<file path="config.mk">
export PLATFORM = ihp-sg13g2
export DESIGN_NAME = latch_behavior_monitor
export DESIGN_NICKNAME = d
export VERILOG_FILES = /design/src/rtl/latch_mon_pkg.sv /design/src/rtl/settle_timer.sv /design/src/rtl/latch_behavior_monitor.sv
export SDC_FILE = /design/constraint.sdc
export NUM_CORES = 1
export LEC_CHECK = 0
export BUFFER_PORTS_ARGS = -buffer_cell sg13g2_buf_2
export CORE_ASPECT_RATIO = 2
export CORE_MARGIN = 24
export CORE_UTILIZATION = 35
export DETAILED_ROUTE_END_ITERATION = 16
export PLACE_DENSITY = 0.57
export SYNTH_ARGS = -nofsm -noshare
export SYNTH_HDL_FRONTEND = slang
export SYNTH_HIERARCHICAL = 1
export SYNTH_SLANG_ARGS = --single-unit
</file>
<file path="constraint.sdc">
create_clock -name clk -period 2.2 [get_ports clk]
set_clock_uncertainty 0.2 [all_clocks]
set_input_delay 0.44 -clock clk [delete_from_list [all_inputs] [get_ports clk]]
set_output_delay 0.44 -clock clk [all_outputs]
set_load 0.05 [all_outputs]
</file>
<file path="src/rtl/latch_mon_pkg.sv">
// latch_mon_pkg
//   Shared types and constants for latch_behavior_monitor.
//   - state_t       : monitor FSM states (encoding is visible on the debug port)
//   - ERR_*         : err_code values
//   - settle_cnt_w  : width needed by the settle down-counter to hold SETTLE
package latch_mon_pkg;

  typedef enum logic [2:0] {
    ST_UNKNOWN  = 3'd0,
    ST_T_SETTLE = 3'd1,
    ST_T_STABLE = 3'd2,
    ST_H_SETTLE = 3'd3,
    ST_H_STABLE = 3'd4
  } state_t;

  localparam logic [1:0] ERR_NONE = 2'b00;
  localparam logic [1:0] ERR_Q    = 2'b01;
  localparam logic [1:0] ERR_COMP = 2'b10;
  localparam logic [1:0] ERR_BOTH = 2'b11;

  // Bits needed to represent the value SETTLE (at least one bit).
  function automatic int settle_cnt_w(input int settle);
    int w;
    w = $clog2(settle + 1);
    return (w < 1) ? 1 : w;
  endfunction

endpackage

</file>
<file path="src/rtl/settle_timer.sv">
// settle_timer
//   Loadable down-counter that measures the propagation window the latch
//   is given after a relevant input change.
//   Ports:
//     clk      : sampling clock, rising edge
//     rst      : asynchronous active-high reset (count -> 0)
//     load     : reload the counter with load_val this cycle
//     load_val : reload value (number of settle cycles)
//     done     : the count reaches zero on the coming clock edge
module settle_timer #(
  parameter int W = 3
) (
  input  logic         clk,
  input  logic         rst,
  input  logic         load,
  input  logic [W-1:0] load_val,
  output logic         done
);

  logic [W-1:0] r_count;

  always_ff @(posedge clk or posedge rst) begin
    if (rst) begin
      r_count <= '0;
    end else if (load) begin
      r_count <= load_val;
    end else if (r_count != '0) begin
      r_count <= r_count - 1'b1;
    end
  end

  // Flagged one cycle early so the owner can switch state on the same edge
  // the counter hits zero: a load of N yields exactly N settle cycles.
  assign done = (r_count == W'(1));

endmodule

</file>
<file path="src/rtl/latch_behavior_monitor.sv">
// latch_behavior_monitor
//   Observes a clocked D-latch (gate en, data d, outputs q/q_bar) on a fast
//   sampling clock and pulses err whenever the outputs disagree with ideal
//   latch behaviour once the allowed settle window has elapsed.
//   Ports:
//     clk       : sampling clock, rising edge
//     rst       : asynchronous active-high reset
//     en        : latch gate, 1 = transparent
//     d         : latch data input
//     q, q_bar  : latch outputs under test
//     err       : one-cycle pulse, first mismatch of a stable interval
//     err_code  : cause while err=1 (01 q wrong, 10 q_bar!=~q, 11 both)
//     err_count : number of err pulses, saturating
//     held      : value the latch must currently hold/pass
//     state     : FSM state for debug
module latch_behavior_monitor
  import latch_mon_pkg::*;
#(
  parameter int SETTLE = 4,
  parameter int CNT_W  = 16
) (
  input  logic             clk,
  input  logic             rst,
  input  logic             en,
  input  logic             d,
  input  logic             q,
  input  logic             q_bar,
  output logic             err,
  output logic [1:0]       err_code,
  output logic [CNT_W-1:0] err_count,
  output logic             held,
  output logic [2:0]       state
);

  localparam int CW = settle_cnt_w(SETTLE);

  state_t           r_state;
  state_t           w_next_state;
  logic             r_en_d;
  logic             r_d_d;
  logic             r_held;
  logic             r_armed;
  logic             r_err;
  logic [1:0]       r_err_code;
  logic [CNT_W-1:0] r_err_count;

  logic w_en_rise;
  logic w_en_fall;
  logic w_d_chg;
  logic w_done;
  logic w_load;
  logic w_check;
  logic w_exp_q;
  logic w_q_bad;
  logic w_comp_bad;
  logic w_mis;
  logic w_fire;

  assign w_en_rise = en & ~r_en_d;
  assign w_en_fall = ~en & r_en_d;
  assign w_d_chg   = d ^ r_d_d;

  settle_timer #(.W(CW)) u_timer (
    .clk      (clk),
    .rst      (rst),
    .load     (w_load),
    .load_val (CW'(SETTLE)),
    .done     (w_done)
  );

  // State register
  always_ff @(posedge clk or posedge rst) begin
    if (rst) begin
      r_state <= ST_UNKNOWN;
    end else begin
      r_state <= w_next_state;
    end
  end

  // Next-state logic; gate edges win over a same-cycle data change.
  always_comb begin
    w_next_state = r_state;
    case (r_state)
      ST_UNKNOWN: begin
        if (en) w_next_state = ST_T_SETTLE;
      end
      ST_T_SETTLE: begin
        if (w_en_fall)    w_next_state = ST_H_SETTLE;
        else if (w_d_chg) w_next_state = ST_T_SETTLE;
        else if (w_done)  w_next_state = ST_T_STABLE;
      end
      ST_T_STABLE: begin
        if (w_en_fall)    w_next_state = ST_H_SETTLE;
        else if (w_d_chg) w_next_state = ST_T_SETTLE;
      end
      ST_H_SETTLE: begin
        if (w_en_rise)   w_next_state = ST_T_SETTLE;
        else if (w_done) w_next_state = ST_H_STABLE;
      end
      ST_H_STABLE: begin
        if (w_en_rise) w_next_state = ST_T_SETTLE;
      end
      default: w_next_state = ST_UNKNOWN;
    endcase
  end

  // Output / control logic
  always_comb begin
    // Reload on every entry to a settle state, and on a data change that
    // keeps the transparent phase settling.
    w_load = ((w_next_state == ST_T_SETTLE) || (w_next_state == ST_H_SETTLE)) &&
             ((w_next_state != r_state) || ((r_state == ST_T_SETTLE) && w_d_chg));
    // A sample that is itself a relevant change is not checked: its effect
    // on q is still inside the new settle window.
    w_check    = ((r_state == ST_T_STABLE) || (r_state == ST_H_STABLE)) &&
                 (w_next_state == r_state);
    w_exp_q    = (r_state == ST_T_STABLE) ? d : r_held;
    w_q_bad    = w_check && (q != w_exp_q);
    w_comp_bad = w_check && (q_bar == q);
    w_mis      = w_q_bad || w_comp_bad;
    w_fire     = w_mis && r_armed;
  end

  // Delayed copies, held value, arming and error reporting
  always_ff @(posedge clk or posedge rst) begin
    if (rst) begin
      r_en_d      <= 1'b0;
      r_d_d       <= 1'b0;
      r_held      <= 1'b0;
      r_armed     <= 1'b1;
      r_err       <= 1'b0;
      r_err_code  <= ERR_NONE;
      r_err_count <= '0;
    end else begin
      r_en_d <= en;
      r_d_d  <= d;
      if (en) r_held <= d;
      if (w_load)     r_armed <= 1'b1;
      else if (w_mis) r_armed <= 1'b0;
      r_err      <= w_fire;
      r_err_code <= w_fire ? {w_comp_bad, w_q_bad} : ERR_NONE;
      if (w_fire && (r_err_count != '1)) r_err_count <= r_err_count + 1'b1;
    end
  end

  assign err       = r_err;
  assign err_code  = r_err_code;
  assign err_count = r_err_count;
  assign held      = r_held;
  assign state     = r_state;

endmodule

</file>
==> results.sh, run 1 <==
export IMPL_finalCritPeriodShare_pct=78.2
export IMPL_grt_max_degree=9
export IMPL_rsz0062_at_grt="false"
export IMPL_ir_drop_mv=3.39
export IMPL_ys_types=32
export IMPL_port_buffers=28
export IMPL_p_per_area_nw_per_um2=492
export IMPL_cts_tree="done"
export IMPL_firstDrtPassIters=4
export IMPL_hpwl_mm=4.30
export IMPL_crit_chain="buf_2 > xor2_1 > nor3_2 > o21ai_1 > nor3_2 > buf_2 > nand4_1 > xnor2_1"
export IMPL_finalHoldViolCount=0
export IMPL_nFillCells=508
export IMPL_slew_headroom_pct=87.7
export IMPL_vias=1234
export IMPL_ys_seq_elements=29
export IMPL_seq_area_um2=1420
export IMPL_overflow=0
export IMPL_seq_area_frac_synth_pct=50.4
export IMPL_syn_instance_count=165
export IMPL_cts_setup_buffers=0
export IMPL_grt_pass1_wl_mm=8.87
export IMPL_cts_buffer_depth=2
export IMPL_synthTopCellsByArea="dfrbpq_1 50%, mux2_1 5.8%, xnor2_1 5.2%, nand2_1 4.4%, nor2_1 3.9%"
export IMPL_cp_max_fo=7
export IMPL_coreArea_um2=7660
export IMPL_report_final_slew_viol_count=0
export IMPL_ios=29
export IMPL_die_w_um=111
export IMPL_tightest_slew_ns=0.309
export IMPL_drive_above_1_share_pct=20.9
export IMPL_worstPathArrival_ns=1.63
export IMPL_leakage_uw=0.285
export IMPL_drv_fanout=0
export IMPL_clk_latency_ns=0.22
export IMPL_wl_metal2_mm=3.45
export IMPL_gr_usage_all_layers_pct=4.29
export IMPL_crit_path_start_kind="primary input"
export IMPL_synth_top_area_share_pct=50.4
export IMPL_routed_wl_mm=5.50
export IMPL_critPathCaptureType="flop"
export IMPL_clk_pin_slew_ns=0.04
export IMPL_cts_root_buf="buf_4"
export IMPL_cts_max_level=3
export IMPL_worstHoldPathType="flop to flop"
export IMPL_startpoint="d"
export IMPL_drt_first_iter_violations=117
export IMPL_start_util_pct=36.8
export IMPL_final_net_count=216
export IMPL_syn_to_final_growth_pct=14.2
export IMPL_tapCellCount=0
export IMPL_status="complete, no violations"
export IMPL_wl_per_cell_um=26.1
export IMPL_syn_area_um2=2820
export IMPL_cp_slowest_stage_delay_ns=0.23
export IMPL_clock_fmax_mhz=581
export IMPL_ctsHoldBuffers=0
export IMPL_setup_tns_ns=0
export IMPL_crit_type="primary input to flop"
export IMPL_first_global_vias=1316
export IMPL_multi_input_area_um2=1260
export IMPL_detail_route_antenna_nets=0
export IMPL_yosys_warnings=4
export IMPL_antenna_found_initial=0
export IMPL_mostFrequentLayoutCells="29 x dfrbpq_1, 29 x buf_2, 17 x nand2_1"
export IMPL_dieArea_um2=19500
export IMPL_finalSetupViolations=0
export IMPL_syn_area_per_cell_um2=17.1
export IMPL_gp_congestion=0.504
export IMPL_rows=32
export IMPL_fin_crit_ns=1.72
export IMPL_antennaDiodeCount=0
export IMPL_hp_start="r_armed$_DFFE_PP1P_"
export IMPL_drc=0
export IMPL_numCtsBuffers=9
export IMPL_critPathSlowestCell="nor3_2"
export IMPL_dr_wl_metal4_um=73
export IMPL_yosysTopAreaCell="dfrbpq_1"
export IMPL_maxCapViolCount=0
export IMPL_wl_metal3_mm=1.98
export IMPL_timing_hold_ws_ns=0.108
export IMPL_r2r_start="state[1]$_DFF_PP0_"
export IMPL_cts_resized_gates=0
export IMPL_clock_sinks=29
export IMPL_cp_required_ns=2.10
export IMPL_vias_per_cell=5.85
export IMPL_die_h_um=175
synth_stat cells:
library cell  number
a21o_1             1
a21oi_1            9
a22oi_1            2
and2_1             3
and3_1             2
buf_1              1
buf_16             1
buf_2              1
buf_4              1
dfrbpq_1          29
inv_1              8
mux2_1             9
nand2_1           17
nand2b_1           3
nand2b_2           1
nand3_1           10
nand4_1            2
nor2_1            15
nor2_2             1
nor2b_1            9
nor3_1             5
nor3_2             3
nor4_1             2
o21ai_1           11
or2_1              1
or2_2              1
or3_1              1
or4_1              1
tiehi              1
tielo              1
xnor2_1           10
xor2_1             3
cell families after synthesis:
family                 count (synthesis)  share of synthesized area [%]
AO/OA/AOI/OAI                         23                           7.66
XOR/XNOR                              13                           6.70
buffers and inverters                 12                           4.25
flip-flops                            29                           50.4
multiplexers                           9                           5.80
other                                  2                          0.515
AND/OR/NAND/NOR                       77                           24.7
report_power, final:
group / switching [uW] / internal, uW
clock network: 132 / 153
registers: 58.8 / 828
logic: 266 / 144
state kept, by name, indices dropped and copies added (netlist names):
signal	flops
r_en_d	1
held	1
u_timer/r_count	3
r_d_d	1
state	3
err	1
r_armed	1
err_count	16
err_code	2
layer usage:
metal / vias to the layer above / global-route usage [%] / part of all wire, %
Metal1: 670 / - / -
Metal3: 14 / 5.45 / 36
Metal4: 0 / 0 / 1.3
Metal5: - / 0 / 0
Metal2: 550 / 12.5 / 63
critical path: cells and delay by family:
kind,cells,cell delay [ns]
AO/OA/AOI/OAI,1,0.17
XOR/XNOR,2,0.26
buffers and inverters,2,0.25
AND/OR/NAND/NOR,3,0.50
worst paths after layout:
kind	cells past startpoint	end	slack [ns]
worst min-delay path	2	r_armed$_DFFE_PP1P_	0.11
worst max-delay path	8	err_count[5]$_DFFE_PP0P_	0.48
max in group asynchronous	4	state[1]$_DFF_PP0_	1.02
worst min register to register	2	r_armed$_DFFE_PP1P_	0.11
min in group asynchronous	2	u_timer/r_count[0]$_DFFE_PP0P_	0.27
worst max register to register	7	err_count[5]$_DFFE_PP0P_	0.50
per-stage QoR:
stage               setup slack [ns]  util [%]  cell area [um2]  total power, uW  cells
detailed placement             0.250      40.1             3070             1300    199
CTS                            0.483      42.0             3220             1600    211
global route                   0.369      42.0             3220             1660    211
global placement               0.292      40.1             3070             1280    199
finish                         0.479      42.0             3220             1580    211
floorplan                      0.460         -             2830             1210    166
layout make-up:
class                   instances  share of cell area (%)
repair buffers                 37                    9.98
tie cells                       3                   0.677
inverters                       8                    1.35
clock inverters                 3                   0.508
clock buffers                   9                    4.06
multi-input cells             122                    39.3
flip-flops and latches         29                    44.2
No activity file was read; power rests on OpenSTA's default activity.
==> run 2: changes to the inputs <==
clock period = 1.7 ns   (was 2.2 ns; I/O delays follow)
==> run 2 against run 1 <==
Compared with the run above: critical path depth shrank 2; via count is 3.4% higher; wire length shrank 1.7%; combinational power grew 27%; register-to-register slack got worse by 0.39 ns.
==> results.sh, run 2 (synthesized netlist as in run 1, its figures left out) <==
export IMPL_hpwl_mm=4.27
export IMPL_crit_path_start_kind="flop"
export IMPL_dieArea_um2=19500
export IMPL_crit_path_frequent_cell="mux2_1"
export IMPL_hp_start="d"
export IMPL_tapCellCount=0
export IMPL_cp_top_family="simple AND/OR/NAND/NOR gates"
export IMPL_port_buffers=28
export IMPL_syn_to_final_growth_pct=16.2
export IMPL_grt_max_degree=9
export IMPL_final_net_count=223
export IMPL_cts_setup_buffers=0
export IMPL_critPathSlowestCell="or4_1"
export IMPL_first_global_vias=1306
export IMPL_routed_wl_mm=5.41
export IMPL_vias_per_cell=5.85
export IMPL_power_uw=2040
export IMPL_mostFrequentLayoutCells="28 x dfrbpq_1, 28 x buf_2, 17 x nand2_1"
export IMPL_antennaDiodeCount=0
export IMPL_drc=0
export IMPL_clk_latency_ns=0.22
export IMPL_cts_root_buf="buf_4"
export IMPL_numCtsBuffers=9
export IMPL_clock_fmax_mhz=627
export IMPL_critical_path_depth=6
export IMPL_rows=32
export IMPL_worstHoldPathType="primary input to flop"
export IMPL_crit_buf_inv=0
export IMPL_startpoint="state[2]$_DFF_PP0_"
export IMPL_tightest_slew_ns=0.239
export IMPL_grt_pass1_wl_mm=8.68
export IMPL_cts_max_level=3
export IMPL_ir_drop_mv=3.86
export IMPL_ff2ff_path_depth=6
export IMPL_cts_tree="done"
export IMPL_r2r_start="state[2]$_DFF_PP0_"
export IMPL_die_w_um=111
export IMPL_dpl_cell_count=206
export IMPL_drv_fanout=0
export IMPL_cts_buffer_depth=2
export IMPL_detail_route_antenna_nets=0
export IMPL_firstDrtPassIters=4
export IMPL_drive_above_1_share_pct=20.6
export IMPL_cp_required_ns=1.60
export IMPL_dp_worst_setup_slack_ns=-0.0310
export IMPL_cp_max_fo=6
export IMPL_leakage_uw=0.286
export IMPL_critPathCaptureType="flop"
export IMPL_cp_slowest_stage_delay_ns=0.30
export IMPL_clk_pin_slew_ns=0.04
export IMPL_rsz0062_at_grt="false"
export IMPL_report_final_slew_viol_count=0
export IMPL_finalHoldViolCount=0
export IMPL_p_per_area_nw_per_um2=624
export IMPL_largest_reg_flops=16
export IMPL_drt_first_iter_violations=92
export IMPL_wl_per_cell_um=24.8
export IMPL_antenna_found_initial=0
export IMPL_crit_type="flop to flop"
export IMPL_maxCapViolCount=0
export IMPL_whs_path_depth=1
export IMPL_ios=29
export IMPL_nFillCells=487
export IMPL_status="complete, no violations"
export IMPL_finalWorstSetupSlack_ns=0.105
export IMPL_gp_congestion=0.504
export IMPL_worstPathArrival_ns=1.50
export IMPL_crit_chain="nand2b_2 > nor2_1 > mux2_1 > or4_1 > nor3_2 > mux2_1"
export IMPL_finalSetupViolations=0
export IMPL_fin_util_pct=42.7
export IMPL_place_area_um2=3120
export IMPL_start_util_pct=36.8
export IMPL_die_h_um=175
export IMPL_overflow=0
export IMPL_vias=1276
export IMPL_clock_sinks=29
export IMPL_final_cells=218
export IMPL_coreArea_um2=7660
export IMPL_postLayoutCellArea_um2=3270
export IMPL_finalCritPeriodShare_pct=93.8
export IMPL_fin_crit_ns=1.59
export IMPL_slew_headroom_pct=90.5
export IMPL_gr_usage_all_layers_pct=4.24
-- run 2: cell count changes in the layout (fill, tap and decap cells not counted) --
cell      delta
buf_1        +8
buf_2        -1
dfrbpq_1     -1
dfrbpq_2     +1
nor3_1       -1
nor3_2       +1
-- run 2: what timing repair did --
item                       CTS  global route
setup endpoints to repair    0             1
hold buffers                 0             0
resized for setup            0             1
-- run 2: where the power goes --
group / total [uW] / internal, uW / switching, uW
Combinational: 521 / 191 / 330
Sequential: 1160 / 1070 / 83.6
Clock: 364 / 198 / 166
Total: 2040 / 1460 / 579
-- run 2: final timing paths --
path | end | slack (ns)
hold / removal | r_d_d$_DFF_PP0_ | 0.04
min in group asynchronous | u_timer/r_count[2]$_DFFE_PP0P_ | 0.18
hold reg to reg | err_count[1]$_DFFE_PP0P_ | 0.11
setup reg to reg | err_count[12]$_DFFE_PP0P_ | 0.11
setup / recovery | err_count[12]$_DFFE_PP0P_ | 0.11
max in group asynchronous | err_count[5]$_DFFE_PP0P_ | 0.73
-- run 2: worst reg2reg max path, delay by kind of cell, from the launching register on --
family	cells	stage delay, ns
multiplexers	2	0.43
AND/OR/NAND/NOR	4	0.68
flip-flops	1	0.17
-- run 2: cell type report --
type	count	area, um2	share of cell area, %
clock inverters	3	16.3	0.499
multi-input cells	122	1270	38.8
flip-flops and latches	29	1420	43.4
clock buffers	9	131	3.99
inverters	8	43.5	1.33
tie cells	3	21.8	0.665
repair buffers	44	370	11.3
-- run 2: stage by stage --
step,TNS (ns),hold WS (ns)
after global routing,0,0.0151
final,0,0.0397
after floorplan,0,0.0801
after global placement,0,0.0938
after CTS,0,0.0296
after detailed placement,-0.0942,0.0993
-- run 2: routing by layer --
layer / part of all wire [%] / wire length, um / global-route usage [%] / up-vias
Metal2: 64 / 3460 / 12.5 / 570
Metal4: 1.0 / 55 / 0 / 0
Metal1: - / - / - / 686
Metal5: 0 / 0 / 0 / -
Metal3: 35 / 1890 / 5.28 / 20
==> run 3: changes to the inputs <==
==> constraint.sdc (replaced) <==
create_clock -name clk -period 1.7 [get_ports clk]
set_clock_uncertainty 0.2 [all_clocks]
set_input_delay 0.425 -clock clk [delete_from_list [all_inputs] [get_ports clk]]
set_output_delay 0.425 -clock clk [all_outputs]
set_load 0.05 [all_outputs]
==> run 3 against run 2 <==
Compared with the run above: die area unchanged; clock power down 2%; via count up 2.7%; combinational power up 7.1%; sequential power about the same; power up 1.4%; first-iteration DRC count up 22%; maximum frequency down 0.50%; cell count up 5.0%; utilization up 1.5 points; critical path type unchanged; critical endpoint unchanged; largest cell class unchanged; highest routed layer is now Metal5.
==> results.sh, run 3 (synthesized netlist as in run 1, its figures left out) <==
export IMPL_routed_wl_mm=5.51
export IMPL_cp_max_fo=6
export IMPL_port_buffers=28
export IMPL_maxCapViolCount=0
export IMPL_slew_headroom_pct=90.7
export IMPL_fin_crit_ns=1.60
export IMPL_gp_congestion=0.505
export IMPL_dieArea_um2=19500
export IMPL_wl_per_cell_um=24.1
export IMPL_worstPathArrival_ns=1.50
export IMPL_crit_path_start_kind="flop"
export IMPL_crit_type="flop to flop"
export IMPL_finalHoldViolCount=0
export IMPL_first_global_vias=1339
export IMPL_worstHoldPathType="flop to flop"
export IMPL_rsz0062_at_grt="false"
export IMPL_report_final_slew_viol_count=0
export IMPL_p_per_area_nw_per_um2=611
export IMPL_hpwl_mm=4.49
export IMPL_cts_buffer_depth=2
export IMPL_grt_max_degree=9
export IMPL_detail_route_antenna_nets=0
export IMPL_cp_slowest_stage_delay_ns=0.30
export IMPL_cts_root_buf="buf_4"
export IMPL_drv_fanout=0
export IMPL_syn_to_final_growth_pct=20.2
export IMPL_crit_chain="nand2b_2 > nor2_1 > mux2_1 > or4_1 > nor3_2 > mux2_1"
export IMPL_finalCritPeriodShare_pct=94.3
export IMPL_drc=0
export IMPL_largest_reg_flops=16
export IMPL_start_util_pct=36.8
export IMPL_antennaDiodeCount=0
export IMPL_leakage_uw=0.276
export IMPL_crit_buf_inv=0
export IMPL_critPathCaptureType="flop"
export IMPL_vias_per_cell=5.72
export IMPL_die_w_um=111
export IMPL_ctsHoldBuffers=0
export IMPL_die_h_um=175
export IMPL_critPathSlowestCell="or4_1"
export IMPL_cp_top_family="simple AND/OR/NAND/NOR gates"
export IMPL_clock_fmax_mhz=624
export IMPL_fin_util_pct=44.2
export IMPL_overflow=0
export IMPL_rows=32
export IMPL_numCtsBuffers=9
export IMPL_cp_required_ns=1.60
export IMPL_setup_tns_ns=0
export IMPL_ios=29
export IMPL_finalWorstSetupSlack_ns=0.0973
export IMPL_mostFrequentLayoutCells="28 x dfrbpq_1, 28 x buf_2, 25 x buf_1"
export IMPL_final_net_count=234
export IMPL_clk_pin_slew_ns=0.04
export IMPL_clock_sinks=29
export IMPL_ir_drop_mv=5.65
export IMPL_drive_above_1_share_pct=20.5
export IMPL_timing_hold_ws_ns=0.112
export IMPL_crit_path_frequent_cell="mux2_1"
export IMPL_cts_max_level=3
export IMPL_tightest_slew_ns=0.233
export IMPL_gr_usage_all_layers_pct=4.29
export IMPL_antenna_found_initial=0
export IMPL_grt_pass1_wl_mm=8.83
export IMPL_drt_first_iter_violations=112
export IMPL_dp_worst_setup_slack_ns=-0.0808
export IMPL_clk_latency_ns=0.22
export IMPL_coreArea_um2=7660
export IMPL_cts_tree="done"
export IMPL_tapCellCount=0
export IMPL_status="complete, no violations"
export IMPL_firstDrtPassIters=4
export IMPL_vias=1310
export IMPL_finalSetupViolations=0
[run 3: cell types whose count changed in the layout (fill, tap and decap cells not counted)]
cell,change
buf_8,+2
buf_1,+9
[run 3: worst min-delay path: cells and delay by family, from the launching register on]
family,cells,cell delay [ns]
flip-flops,1,0.18
AND/OR/NAND/NOR,1,0.06
AO/OA/AOI/OAI,1,0.04
[run 3: worst paths after layout]
path	startpoint	endpoint	slack [ns]	depth (start not counted)
setup / recovery	state[2]$_DFF_PP0_	err_count[12]$_DFFE_PP0P_	0.1	6
hold / removal	r_armed$_DFFE_PP1P_	r_armed$_DFFE_PP1P_	0.11	2
setup reg to reg	state[2]$_DFF_PP0_	err_count[12]$_DFFE_PP0P_	0.1	6
hold reg to reg	r_armed$_DFFE_PP1P_	r_armed$_DFFE_PP1P_	0.11	2
max in group asynchronous	rst	err_count[4]$_DFFE_PP0P_	0.63	3
min in group asynchronous	rst	u_timer/r_count[1]$_DFFE_PP0P_	0.27	2
[run 3: power by group]
group	switching, uW	internal (uW)
clock	157	198
combinational	342	216
sequential	82.8	1070
total	582	1490
[run 3: repair_timing]
| item | CTS | global route |
|---|---|---|
| setup buffers | 0 | 0 |
| setup endpoints to repair | 0 | 1 |
| gates resized for setup | 0 | 1 |
[run 3: per-stage QoR]
step	std cells	cell area (um2)	power, uW
floorplan	166	2830	1570
global placement	217	3230	1700
detailed placement	217	3230	1730
CTS	229	3380	2090
global route	229	3390	2190
finish	229	3390	2070
[run 3: area by class of cell]
| class | instances | area (um2) |
|---|---|---|
| clock buffers | 9 | 131 |
| tie cells | 3 | 21.8 |
| multi-input cells | 122 | 1270 |
| fillers | 497 | 4280 |
| inverters | 8 | 43.5 |
| repair buffers | 55 | 483 |
| clock inverters | 3 | 16.3 |
| flip-flops and latches | 29 | 1420 |
[run 3: per-layer routing]
metal / global-route usage (%) / wire length [um]
Metal4: 0 / 103
Metal5: 0 / 6
Metal2: 12.5 / 3520
Metal3: 5.49 / 1890
